--- config.mk ---
export PLATFORM = asap7
export DESIGN_NAME = pc_stack_unit
export DESIGN_NICKNAME = d
export VERILOG_FILES = /design/src/rtl/pc_stack_unit.sv
export SDC_FILE = /design/constraint.sdc
export NUM_CORES = 1
export LEC_CHECK = 0
export ABC_AREA = 0
export BUFFER_PORTS_ARGS = -buffer_cell BUFx4_ASAP7_75t_R
export CAP_MARGIN = 20
export CORE_UTILIZATION = 25
export CORNER = BC
export DETAILED_ROUTE_END_ITERATION = 8
export SLEW_MARGIN = 20
export SYNTH_ARGS = -nofsm -noshare
export SYNTH_HDL_FRONTEND = slang
export SYNTH_SLANG_ARGS = --single-unit
--- constraint.sdc ---
# times in ps, capacitances in fF
create_clock -name CLK -period 655 [get_ports CLK]
set_input_delay 131 -clock CLK [delete_from_list [all_inputs] [get_ports CLK]]
set_output_delay 131 -clock CLK [all_outputs]
set_load 2 [all_outputs]
--- src/rtl/pc_stack_unit.sv ---
// Program counter register with a next-PC selector and a circular return-address
// stack for call/return. Owns the PC register and drives the fetch address.
module pc_stack_unit #(
    parameter int WIDTH       = 16,
    parameter int JIMM_W      = 12,
    parameter int INC         = 2,
    parameter int STACK_DEPTH = 8,
    parameter int RESET_PC    = 0
) (
    input  logic                           CLK,
    input  logic                           Reset_n,
    input  logic                           PCWrite,
    input  logic [2:0]                     s,
    input  logic [WIDTH-1:0]               ALUPC,
    input  logic [JIMM_W-1:0]              JumpImm,
    input  logic                           ClearFlags,
    output logic [WIDTH-1:0]               PC,
    output logic [WIDTH-1:0]               PCNext,
    output logic [$clog2(STACK_DEPTH):0]   Depth,
    output logic                           Empty,
    output logic                           Full,
    output logic                           Overflow,
    output logic                           Underflow
);
    localparam int PW = $clog2(STACK_DEPTH);
    localparam int DW = PW + 1;
    localparam logic [DW-1:0] DEPTH_MAX = DW'(STACK_DEPTH);

    localparam logic [2:0] S_ALU  = 3'd0;
    localparam logic [2:0] S_JMP  = 3'd1;
    localparam logic [2:0] S_CALL = 3'd3;
    localparam logic [2:0] S_RET  = 3'd4;

    logic [WIDTH-1:0] pc_q, pc_d;
    logic [WIDTH-1:0] pc_inc, jmp_tgt, tos;
    logic [WIDTH-1:0] stack_q [STACK_DEPTH];
    logic [PW-1:0]    top_q, top_d;
    logic [DW-1:0]    depth_q, depth_d;
    logic             ovf_q, ovf_d, unf_q, unf_d;
    logic             empty, full, push;

    assign pc_inc  = pc_q + WIDTH'(INC);
    assign jmp_tgt = {pc_inc[WIDTH-1:JIMM_W+1], JumpImm, 1'b0};
    assign tos     = stack_q[top_q];
    assign empty   = (depth_q == '0);
    assign full    = (depth_q == DEPTH_MAX);
    assign push    = PCWrite && (s == S_CALL);

    always_comb begin
        PCNext = pc_inc;
        case (s)
            S_ALU:         PCNext = ALUPC;
            S_JMP, S_CALL: PCNext = jmp_tgt;
            S_RET:         PCNext = empty ? pc_inc : tos;
            default:       PCNext = pc_inc;
        endcase
    end

    always_comb begin
        pc_d    = pc_q;
        top_d   = top_q;
        depth_d = depth_q;
        ovf_d   = ClearFlags ? 1'b0 : ovf_q;
        unf_d   = ClearFlags ? 1'b0 : unf_q;
        if (PCWrite) begin
            pc_d = PCNext;
            if (s == S_CALL) begin
                // A full stack wraps onto its oldest entry; depth saturates.
                top_d = top_q + PW'(1);
                if (full) ovf_d = 1'b1;
                else      depth_d = depth_q + DW'(1);
            end else if (s == S_RET) begin
                if (empty) begin
                    unf_d = 1'b1;
                end else begin
                    top_d   = top_q - PW'(1);
                    depth_d = depth_q - DW'(1);
                end
            end
        end
    end

    always_ff @(posedge CLK or negedge Reset_n) begin
        if (!Reset_n) begin
            pc_q    <= WIDTH'(RESET_PC);
            top_q   <= '0;
            depth_q <= '0;
            ovf_q   <= 1'b0;
            unf_q   <= 1'b0;
        end else begin
            pc_q    <= pc_d;
            top_q   <= top_d;
            depth_q <= depth_d;
            ovf_q   <= ovf_d;
            unf_q   <= unf_d;
        end
    end

    // Entries are only meaningful below depth_q, so the array needs no reset.
    always_ff @(posedge CLK) begin
        if (push) stack_q[top_d] <= pc_inc;
    end

    assign PC        = pc_q;
    assign Depth     = depth_q;
    assign Empty     = empty;
    assign Full      = full;
    assign Overflow  = ovf_q;
    assign Underflow = unf_q;
endmodule

==> results of run 1 <==
## cell families (layout without fill, tap and decap cells)
group	after synthesis	in the layout
compound gates	323	323
simple gates	254	254
other cells	1	25
fa+ha+maj	2	2
flops	153	153
buf+inv	155	198
xor+xnor	13	13
## power by group through the flow
stage                     Combinational (uW)  Sequential (uW)  Clock (uW)
after floorplan                          721              698           0
after global placement                   826              720           0
after detailed placement                 826              720           0
after CTS                                830              711         462
after global routing                     870              718         474
final                                    835              709         459
## stage by stage
stage / worst slack, ps / util, %
2_1_floorplan: 252 / -
3_3_place_gp: 199 / 27.2
3_5_place_dp: 196 / 27.2
4_1_cts: 153 / 28.8
5_1_grt: 141 / 28.9
6_report: 148 / 28.9
## per-layer routing
layer | wire length (um) | up-vias | global-route usage (%)
M1 | - | 3175 | -
M2 | 1170 | 4693 | 14.7
M3 | 1390 | 459 | 12.4
M4 | 250 | 48 | 1.64
M5 | 36 | 0 | 1.16
M6 | 0 | 0 | 0
M7 | 0 | - | 0
## synthesized netlist by cell type, types with 19 or more instances
master / instances / area share [%]
DFFHQNx1: 128 / 32
NAND2x1: 128 / 9.6
OA21x2: 109 / 9.5
AO21x1: 103 / 7.7
INVx1: 87 / 3.3
BUFx2: 63 / 3.9
OA211x2: 47 / 4.7
AND3x1: 33 / 2.5
OR3x1: 28 / 2.1
DFFASRHQNx1: 25 / 8.1
AND2x2: 24 / 1.8
NOR2x1: 19 / 1.4
## layout make-up
type	count	area (sq um)	area share (%)
inverters	88	3.86	2.91
well taps	158	4.61	3.47
clock inverters	4	0.321	0.242
repair buffers	80	8.31	6.26
multi-input cells	592	60.8	45.8
flip-flops and latches	153	46.8	35.3
tie cells	25	1.09	0.824
clock buffers	26	6.94	5.23
## worst max-delay path, delay by kind of cell (launching register included)
kind	cells	cell delay (ps)
buf+inv	2	57
compound gates	3	101
simple gates	1	21
flops	1	86
## worst max path at each step
stage,start,cells past startpoint,slack (ps),to
6_report,top_q[0],6,148,PCNext[0]
2_1_floorplan,s[1],6,252,PCNext[0]
3_5_place_dp,s[2],7,196,PCNext[7]
4_1_cts,top_q[1],7,153,PCNext[0]
5_1_grt,top_q[1],7,141,PCNext[0]
3_3_place_gp,s[2],7,199,PCNext[7]
## registers in the layout, indices dropped and copies added, names as in the netlist
name	cells
top_q	3
Depth	4
stack_q	128
Underflow	1
PC	16
Overflow	1
==> flow_metrics.py, run 1 <==
metrics = {
    "setup_path": {
        "cp-end-kind": "output port",
        "startpoint_type": "register",
        "worstPathRequired_ps": 524,
        "critPathKind": "register to output port",
        "cp_common_cell": "OA211x2",
        "worstPathCellList": "BUFx6f, OA211x2, OR3x1, OA211x2, AO221x1, BUFx4",
        "worstReg2RegEnd": "stack_q[2][0]",
        "slowest_delay_ps": 86,
        "arrival_ps": 376,
        "cp_max_fo": 59,
        "rr_worst_depth": 4,
        "regToRegSetupSlack_ps": 261,
        "cpMaxStageDelayCell": "DFFASRHQNx1",
        "reg2reg_from": "top_q[0]",
    },
    "power_and_ir_drop": {
        "finalPower_uw": 2000,
        "peakVddDrop_v": 0.00411,
        "p_per_area_nw_per_um2": 15100,
        "power.switching_uw": 656,
        "power_leakage_uw": 0.0820,
        "power_frac_comb_pct": 41.7,
        "seq_power_share_pct": 35.4,
        "internal-power_uw": 1350,
        "clockPowerShare_pct": 22.9,
        "netSwitchingFraction_pct": 32.8,
    },
    "global_routing": {
        "overflow": 0,
        "grt_pass1_wl_um": 4290,
        "grt_usage_pct": 6.15,
        "grt_max_degree": 60,
        "grt_pass1_vias": 7459,
    },
    "detailed_routing": {
        "remaining_drc_errors": 0,
        "vias": 8375,
        "final_antenna_net_count": 0,
        "drtIter0Drc": 162,
        "drt_pre_antenna_iters": 6,
        "vias_per_cell": 7.44,
        "drt-total-wl_um": 2850,
        "post_drt_wl_per_cell_um": 2.53,
    },
    "synth": {
        "synth_comb_area_leader": "compound AO/OA/AOI/OAI gates",
        "yosysUniqueCellTypes": 41,
        "synth_seq_cells": 153,
        "synthSimpleGateAreaFrac_pct": 19.9,
        "synth_flop_cell": "DFFHQNx1",
        "yosys_warnings": 1,
        "postSynthAreaPerCell_sq_um": 0.129,
        "synth_adder_area_share_pct": 0.350,
        "synth_xor_area_share_pct": 1.80,
        "ys_async_sr_fraction_pct": 16.3,
        "synth_compound_area_share_pct": 30.1,
        "yosysSeqAreaShare_pct": 40.2,
        "synthesis.area_sq_um": 117,
        "synthCells": 901,
    },
    "floorplanning": {
        "rows": 79,
        "ioPinCount": 75,
        "coreArea_sq_um": 460,
        "start_util_pct": 25.4,
        "die_area_sq_um": 556,
        "die_h_um": 23.6,
        "fp.dieW_um": 23.6,
    },
    "placed_design": {
        "post-place-cells": 1094,
        "port-buffer-count": 74,
        "postPlaceCellArea_sq_um": 125,
        "place.gp.congestion": 0.541,
        "dp_hpwl_um": 1850,
    },
    "cells_and_area": {
        "fin_cells": 1126,
        "final_cell_mix": "128 x NAND2x1, 128 x DFFHQNx1, 109 x OA21x2",
        "layout-drive-gt1-share_pct": 34.7,
        "areaGrowthSynthToFinish_pct": 13.9,
        "layout.nets": 994,
        "fillers": 2015,
        "diodes": 0,
        "final_cell_area_sq_um": 133,
    },
    "timing": {
        "fin_crit_ps": 507,
        "report.final.slew_viol_count": 0,
        "final.setup_skew_ps": 8.02,
        "final.period_utilization_pct": 77.4,
        "rsz0062_at_grt": "no",
        "tightest_slew_ps": 223,
        "setup_violations": 0,
        "hold_viol_final": 0,
        "slew_headroom_pct": 30.3,
        "hold_slack_ps": 44.9,
        "fin_tns_setup_ps": 0,
        "fmax_mhz": 1970,
    },
    "clock_tree": {
        "cts.sinks": 153,
        "cts_root_buffer": "BUFx8",
        "cts_tree": "done",
        "cts_resized": 0,
        "postCtsHoldBufs": 0,
        "clk_latency_ps": 62,
        "clk_pin_slew_ps": 11,
        "htreeDepth": 4,
        "clock_path_buffers": 2,
        "cts_made_buffers": 17,
        "cts_setup_buffers": 0,
    },
    "worst_hold_path": {
        "hold_path_end": "stack_q[2][14]",
        "holdCritStartpoint": "stack_q[2][14]",
        "hold-path-cell-count": 2,
        "min_path_type": "register to register",
    },
    "run_status": {
        "status": "completed",
    },
    "job": {
        "max-cap-violations": 0,
    },
}
Note: power is estimated with default switching activity, not from simulation.
==> run 2: changes to the inputs <==
--- a/config.mk
+++ b/config.mk
@@ -5,7 +5,7 @@
 export SDC_FILE = /design/constraint.sdc
 export NUM_CORES = 1
 export LEC_CHECK = 0
-export ABC_AREA = 0
+export ABC_AREA = 1
 export BUFFER_PORTS_ARGS = -buffer_cell BUFx4_ASAP7_75t_R
 export CAP_MARGIN = 20
 export CORE_UTILIZATION = 25
==> constraint.sdc (replaced) <==
# times in ps, capacitances in fF
create_clock -name CLK -period 440 [get_ports CLK]
set_input_delay 88 -clock CLK [delete_from_list [all_inputs] [get_ports CLK]]
set_output_delay 88 -clock CLK [all_outputs]
set_load 2 [all_outputs]
==> run 2 against run 1 <==
First-iteration DRC count fell by 6.2%. Wire length grew 26%. Synthesized cell count is 33% higher. Synthesized area up 28%. Worst setup slack lost 120 ps. Critical path depth is 2 higher. Count of clock-buffer cells in the layout fell by 3. Clock power grew 53%. Final cell count up 30%. Critical path type unchanged. Critical endpoint unchanged. Largest cell class unchanged. Largest power group unchanged.
==> flow_metrics.py, run 2 <==
metrics = {
    "clock_tree": {
        "clk_pin_slew_ps": 10,
        "cts_root_buffer": "BUFx8",
        "cts_tree": "done",
        "clock_path_buffers": 2,
        "cts_made_buffers": 17,
        "cts.sinks": 153,
        "htreeDepth": 4,
        "cts_setup_buffers": 0,
        "cts_resized": 0,
        "postCtsHoldBufs": 0,
        "clk_latency_ps": 63,
    },
    "global_routing": {
        "grt_pass1_vias": 9706,
        "grt_max_degree": 65,
        "grt_usage_pct": 6.30,
        "grt_pass1_wl_um": 5460,
        "overflow": 0,
    },
    "placed_design": {
        "port-buffer-count": 74,
        "place.gp.congestion": 0.560,
        "postPlaceCellArea_sq_um": 160,
        "dp_hpwl_um": 2420,
    },
    "cells_and_area": {
        "largest_reg_flops": 128,
        "diodes": 0,
        "final_cell_area_sq_um": 167,
        "final_common_cell": "NAND2x1",
        "final_cell_mix": "188 x NAND2x1, 182 x OAI21x1, 177 x INVx1",
        "post-route-util_pct": 28.2,
        "max_flop_register": "stack_q",
        "areaGrowthSynthToFinish_pct": 12.3,
        "layout.nets": 1303,
        "layout-drive-gt1-share_pct": 16.5,
    },
    "detailed_routing": {
        "vias_per_cell": 7.27,
        "post_drt_wl_per_cell_um": 2.47,
        "vias": 10600,
        "drtIter0Drc": 152,
        "drt_pre_antenna_iters": 4,
        "remaining_drc_errors": 0,
        "drt-total-wl_um": 3600,
        "final_antenna_net_count": 0,
    },
    "job": {
        "max-cap-violations": 0,
    },
    "power_and_ir_drop": {
        "power_leakage_uw": 0.0994,
        "peakVddDrop_v": 0.00748,
        "power.switching_uw": 1460,
        "internal-power_uw": 1950,
        "clockPowerShare_pct": 20.6,
        "seq_power_share_pct": 28.6,
        "netSwitchingFraction_pct": 42.9,
        "p_per_area_nw_per_um2": 20400,
        "power_frac_comb_pct": 50.8,
        "finalPower_uw": 3410,
    },
    "synth": {
        "synth_top_cell_area_share_pct": 25.1,
        "postSynthAreaPerCell_sq_um": 0.124,
        "yosys_warnings": 1,
        "ys_async_sr_fraction_pct": 16.3,
        "yosysUniqueCellTypes": 35,
        "synth_largest_area_cell": "DFFHQNx1",
        "synthCells": 1198,
        "yosysSeqAreaShare_pct": 31.5,
        "synth_area_leaders": "DFFHQNx1 25%, OAI21x1 14%, NAND3x1 14%",
        "synthesis.area_sq_um": 149,
        "synth_seq_cells": 153,
        "yosysMostFrequentCell": "NAND2x1",
        "synthTopCellsByCount": "188 x NAND2x1, 182 x OAI21x1, 179 x INVx1",
        "synth_flop_cell": "DFFHQNx1",
    },
    "setup_path": {
        "worstPathCellList": "NAND2x1, NOR2x2, NAND2x1, AND2x2, INVx1, AO22x1, OR2x2, BUFx4",
        "cp_max_fo": 11,
        "cp_common_cell": "NAND2x1",
        "arrival_ps": 326,
        "critPathKind": "register to output port",
        "cp_num_buf_inv": 2,
        "cp-end-kind": "output port",
        "slowest_delay_ps": 59,
        "critical_path.top_delay_family": "simple AND/OR/NAND/NOR gates",
        "cpMaxStageDelayCell": "DFFASRHQNx1",
        "worstPathRequired_ps": 352,
        "startpoint_type": "register",
    },
    "timing": {
        "fmax_mhz": 2420,
        "final.period_utilization_pct": 94.1,
        "slew_headroom_pct": 56.5,
        "setup_violations": 0,
        "report.final.slew_viol_count": 0,
        "fin_tns_setup_ps": 0,
        "fin_crit_ps": 414,
        "rsz0062_at_grt": "no",
        "tightest_slew_ps": 139,
        "final.setup_skew_ps": 5.49,
        "hold_viol_final": 0,
    },
    "floorplanning": {
        "start_util_pct": 25.1,
        "die_h_um": 26.4,
        "coreArea_sq_um": 592,
        "rows": 90,
        "die_area_sq_um": 696,
        "fp.dieW_um": 26.4,
        "ioPinCount": 75,
    },
    "worst_hold_path": {
        "min_path_type": "input port to async pin",
    },
    "run_status": {
        "status": "completed",
    },
}
==> run 2: changes by cell type after synthesis, moves of 11 or more <==
cell,before,now
NAND2x1,128,188
OAI21x1,5,182
OA22x2,11,0
NOR2x1,19,46
OA21x2,109,18
INVx1,87,179
AOI21x1,3,17
OA211x2,47,2
NAND3x1,0,129
XOR2x2,1,14
AND2x2,24,13
AND3x1,33,21
OR3x1,28,0
==> run 2: final cells by class <==
class                      count  area (sq um)
sequential                   153          46.8
clock inverter                 9         0.700
fill                        2609           425
inverter                     181          7.98
tie                           25          1.09
clock buffer                  23          6.72
multi-input combinational    777          87.0
tap                          180          5.25
timing repair buffer         111          11.4
==> run 2: kinds of logic after synthesis <==
kind of cell,Yosys count,synth area share (%)
and+or+nand+nor,417,31.4
adders and majority gates,2,0.275
buffers and inverters,267,9.98
other,1,0.0294
xor gates and xnor gates,16,1.73
DFF,153,31.5
AOI/OAI and AO/OA,342,25.1
==> run 2: worst paths after layout <==
path | cells after the start | from | slack, ps | to
worst max register to register | 10 | Depth[1] | 105 | stack_q[3][5]
worst min register to register | 1 | Underflow | 40 | Underflow
min in group CLK | 2 | ClearFlags | 38 | Underflow
max in group asynchronous | 1 | Reset_n | 383 | PC[11]
worst max-delay path | 8 | Depth[1] | 26 | PCNext[0]
worst min-delay path | 1 | Reset_n | 34 | PC[4]
==> run 2: worst reg2reg max path: stages (launching register included) <==
cell and delay (ps):
DFFASRHQNx1 59, NAND2x1 23, NOR2x2 19, NOR2x2 52, NAND2x1 21, OAI21x1 23, NOR2x1 18, OAI21x1 46
BUFx6f 33, OAI21x1 17, NAND2x1 11
==> run 2: stage by stage <==
stage / instances / setup slack [ps] / hold WS (ps)
after CTS: 1459 / 21.7 / 31.3
final: 1459 / 26.0 / 33.6
after floorplan: 1222 / 110 / 37.8
after global routing: 1459 / 14.6 / 31.0
after detailed placement: 1427 / 49.9 / 39.8
after global placement: 1427 / 52.0 / 39.8
==> run 2: power groups by stage <==
stage / clock network (uW) / logic (uW) / registers [uW]
finish: 701 / 1730 / 976
global route: 722 / 1800 / 988
CTS: 704 / 1740 / 977
detailed placement: 0 / 1730 / 993
global placement: 0 / 1720 / 991
floorplan: 0 / 1470 / 978
==> run 2: metal layers <==
metal | vias up | global-route usage [%] | wire (um)
M7 | - | 0 | 0
M6 | 0 | 0 | 0
M5 | 0 | 1.28 | 66
M4 | 64 | 1.43 | 262
M3 | 467 | 13.0 | 1810
M2 | 6110 | 14.7 | 1450
M1 | 3970 | - | -
==> run 3: changes to the inputs <==
--- a/config.mk
+++ b/config.mk
@@ -8,9 +8,10 @@
 export ABC_AREA = 1
 export BUFFER_PORTS_ARGS = -buffer_cell BUFx4_ASAP7_75t_R
 export CAP_MARGIN = 20
-export CORE_UTILIZATION = 25
+export CORE_UTILIZATION = 45
 export CORNER = BC
 export DETAILED_ROUTE_END_ITERATION = 8
+export PLACE_DENSITY = 0.67
 export SLEW_MARGIN = 20
 export SYNTH_ARGS = -nofsm -noshare
 export SYNTH_HDL_FRONTEND = slang
==> run 3 against run 2 <==
Total power down 1.3%. Design area down 1.2%. Core utilization up 22 points. Register-to-register slack about the same. Final cell count down 3.6%. Global-route usage up 3.8 points. Worst setup slack worse by 2.1 ps. Highest routed layer unchanged. Count of clock-buffer cells in the layout up 5. Clock skew up 1.2 ps. Wire length down 7.7%. Flip-flop and latch count unchanged.
==> flow_metrics.py, run 3 (synthesis gave the netlist of run 2 again) <==
metrics = {
    "timing": {
        "fin_crit_ps": 416,
        "fin_tns_setup_ps": 0,
        "final.setup_skew_ps": 6.67,
        "hold_viol_final": 0,
        "slew_headroom_pct": 44.2,
        "rsz0062_at_grt": "no",
        "fmax_mhz": 2400,
        "worst_slack_ps": 23.9,
        "tightest_slew_ps": 179,
        "report.final.slew_viol_count": 0,
        "final.period_utilization_pct": 94.6,
        "setup_violations": 0,
    },
    "placed_design": {
        "post-place-cells": 1376,
        "postPlaceCellArea_sq_um": 158,
        "place.gp.congestion": 0.570,
        "place_worst_setup_slack_ps": 55.3,
        "port-buffer-count": 74,
        "dp_hpwl_um": 2210,
    },
    "detailed_routing": {
        "vias_per_cell": 7.35,
        "drtIter0Drc": 164,
        "vias": 10300,
        "remaining_drc_errors": 0,
        "final_antenna_net_count": 0,
        "drt-total-wl_um": 3320,
        "post_drt_wl_per_cell_um": 2.36,
        "drt_pre_antenna_iters": 4,
    },
    "power_and_ir_drop": {
        "power_leakage_uw": 0.0987,
        "power.switching_uw": 1420,
        "netSwitchingFraction_pct": 42.2,
        "seq_power_share_pct": 28.9,
        "power_frac_comb_pct": 50.8,
        "clockPowerShare_pct": 20.4,
        "peakVddDrop_v": 0.00888,
        "p_per_area_nw_per_um2": 20400,
        "internal-power_uw": 1950,
    },
    "run_status": {
        "status": "completed",
    },
    "clock_tree": {
        "cts_made_buffers": 17,
        "cts_root_buffer": "BUFx4",
        "cts_resized": 0,
        "postCtsHoldBufs": 0,
        "cts_tree": "done",
        "clk_latency_ps": 66,
        "cts.sinks": 153,
        "cts_setup_buffers": 0,
        "clk_pin_slew_ps": 12,
        "htreeDepth": 4,
        "clock_path_buffers": 2,
    },
    "global_routing": {
        "grt_usage_pct": 10.1,
        "grt_pass1_wl_um": 5150,
        "overflow": 0,
        "grt_pass1_vias": 9510,
        "grt_max_degree": 65,
    },
    "floorplanning": {
        "die_area_sq_um": 407,
        "die_h_um": 20.2,
        "ioPinCount": 75,
        "rows": 67,
        "start_util_pct": 45.3,
        "fp.dieW_um": 20.2,
        "coreArea_sq_um": 328,
    },
    "setup_path": {
        "critPathKind": "register to output port",
        "worstPathCellList": "NAND2x1, NOR2x2, NAND2x1, AND2x2, INVx1, AO22x1, OR2x2, BUFx4",
        "cp_max_fo": 11,
        "startpoint_type": "register",
        "cp-end-kind": "output port",
        "slowest_delay_ps": 60,
        "arrival_ps": 328,
        "cp_common_cell": "NAND2x1",
        "cp_num_buf_inv": 2,
        "worstPathRequired_ps": 352,
        "cpMaxStageDelayCell": "DFFASRHQNx1",
        "critical_path.top_delay_family": "simple AND/OR/NAND/NOR gates",
    },
    "cells_and_area": {
        "layout-drive-gt1-share_pct": 16.1,
        "final_cell_mix": "188 x NAND2x1, 182 x OAI21x1, 177 x INVx1",
        "diodes": 0,
        "areaGrowthSynthToFinish_pct": 10.9,
        "final_cell_area_sq_um": 165,
        "fin_cells": 1407,
        "largest_reg_flops": 128,
        "layout.nets": 1298,
        "post-route-util_pct": 50.2,
        "final_common_cell": "NAND2x1",
        "max_flop_register": "stack_q",
    },
    "worst_hold_path": {
        "min_path_type": "input port to async pin",
    },
    "job": {
        "max-cap-violations": 0,
    },
}
run 3: worst register-to-register path, stage delays in order (launching register included):
cell and delay [ps]:
DFFASRHQNx1 60, NAND2x1 24, NOR2x2 18, NOR2x2 41, NAND2x1 21, OAI21x1 22
NAND2x1 20, AOI21x1 53, BUFx6f 40, NAND3x1 15, NAND2x1 10
run 3: path summary, 6_finish.rpt:
check,startpoint,end,slack (ps),depth (start not counted)
max in group asynchronous,Reset_n,top_q[0],388,1
max,Depth[1],PCNext[0],24,8
min reg2reg,Underflow,Underflow,42,1
max reg2reg,Depth[1],stack_q[5][3],104,10
min,Reset_n,Depth[1],27,1
min in group CLK,ClearFlags,Underflow,35,2
run 3: cell type report:
type / instances / area (sq um)
multi-input cells: 777 / 87.0
clock inverters: 3 / 0.219
well taps: 134 / 3.91
tie cells: 25 / 1.09
fillers: 1649 / 163
clock buffers: 28 / 7.01
inverters: 181 / 7.98
repair buffers: 106 / 10.9
flip-flops and latches: 153 / 46.8
run 3: per-layer routing:
layer,track usage [%],wire length (um),vias to the layer above
M2,23.9,1340,5811
M5,2.08,60,0
M6,0,0,0
M4,2.30,261,65
M1,-,-,3959
M7,0,0,-
M3,20.6,1650,513
run 3: per-stage QoR:
stage / hold slack (ps) / power [uW]
CTS: 27.2 / 3370
finish: 26.9 / 3370
floorplan: 37.8 / 2450
global route: 25.5 / 3470
global placement: 41.2 / 2690
detailed placement: 41.1 / 2700
run 3: power groups by stage:
stage                     sequential [uW]  combinational, uW  clock, uW
after floorplan                       978               1470          0
after global placement                989               1700          0
after detailed placement              991               1710          0
after CTS                             973               1710        687
after global routing                  982               1780        705
final                                 972               1710        685
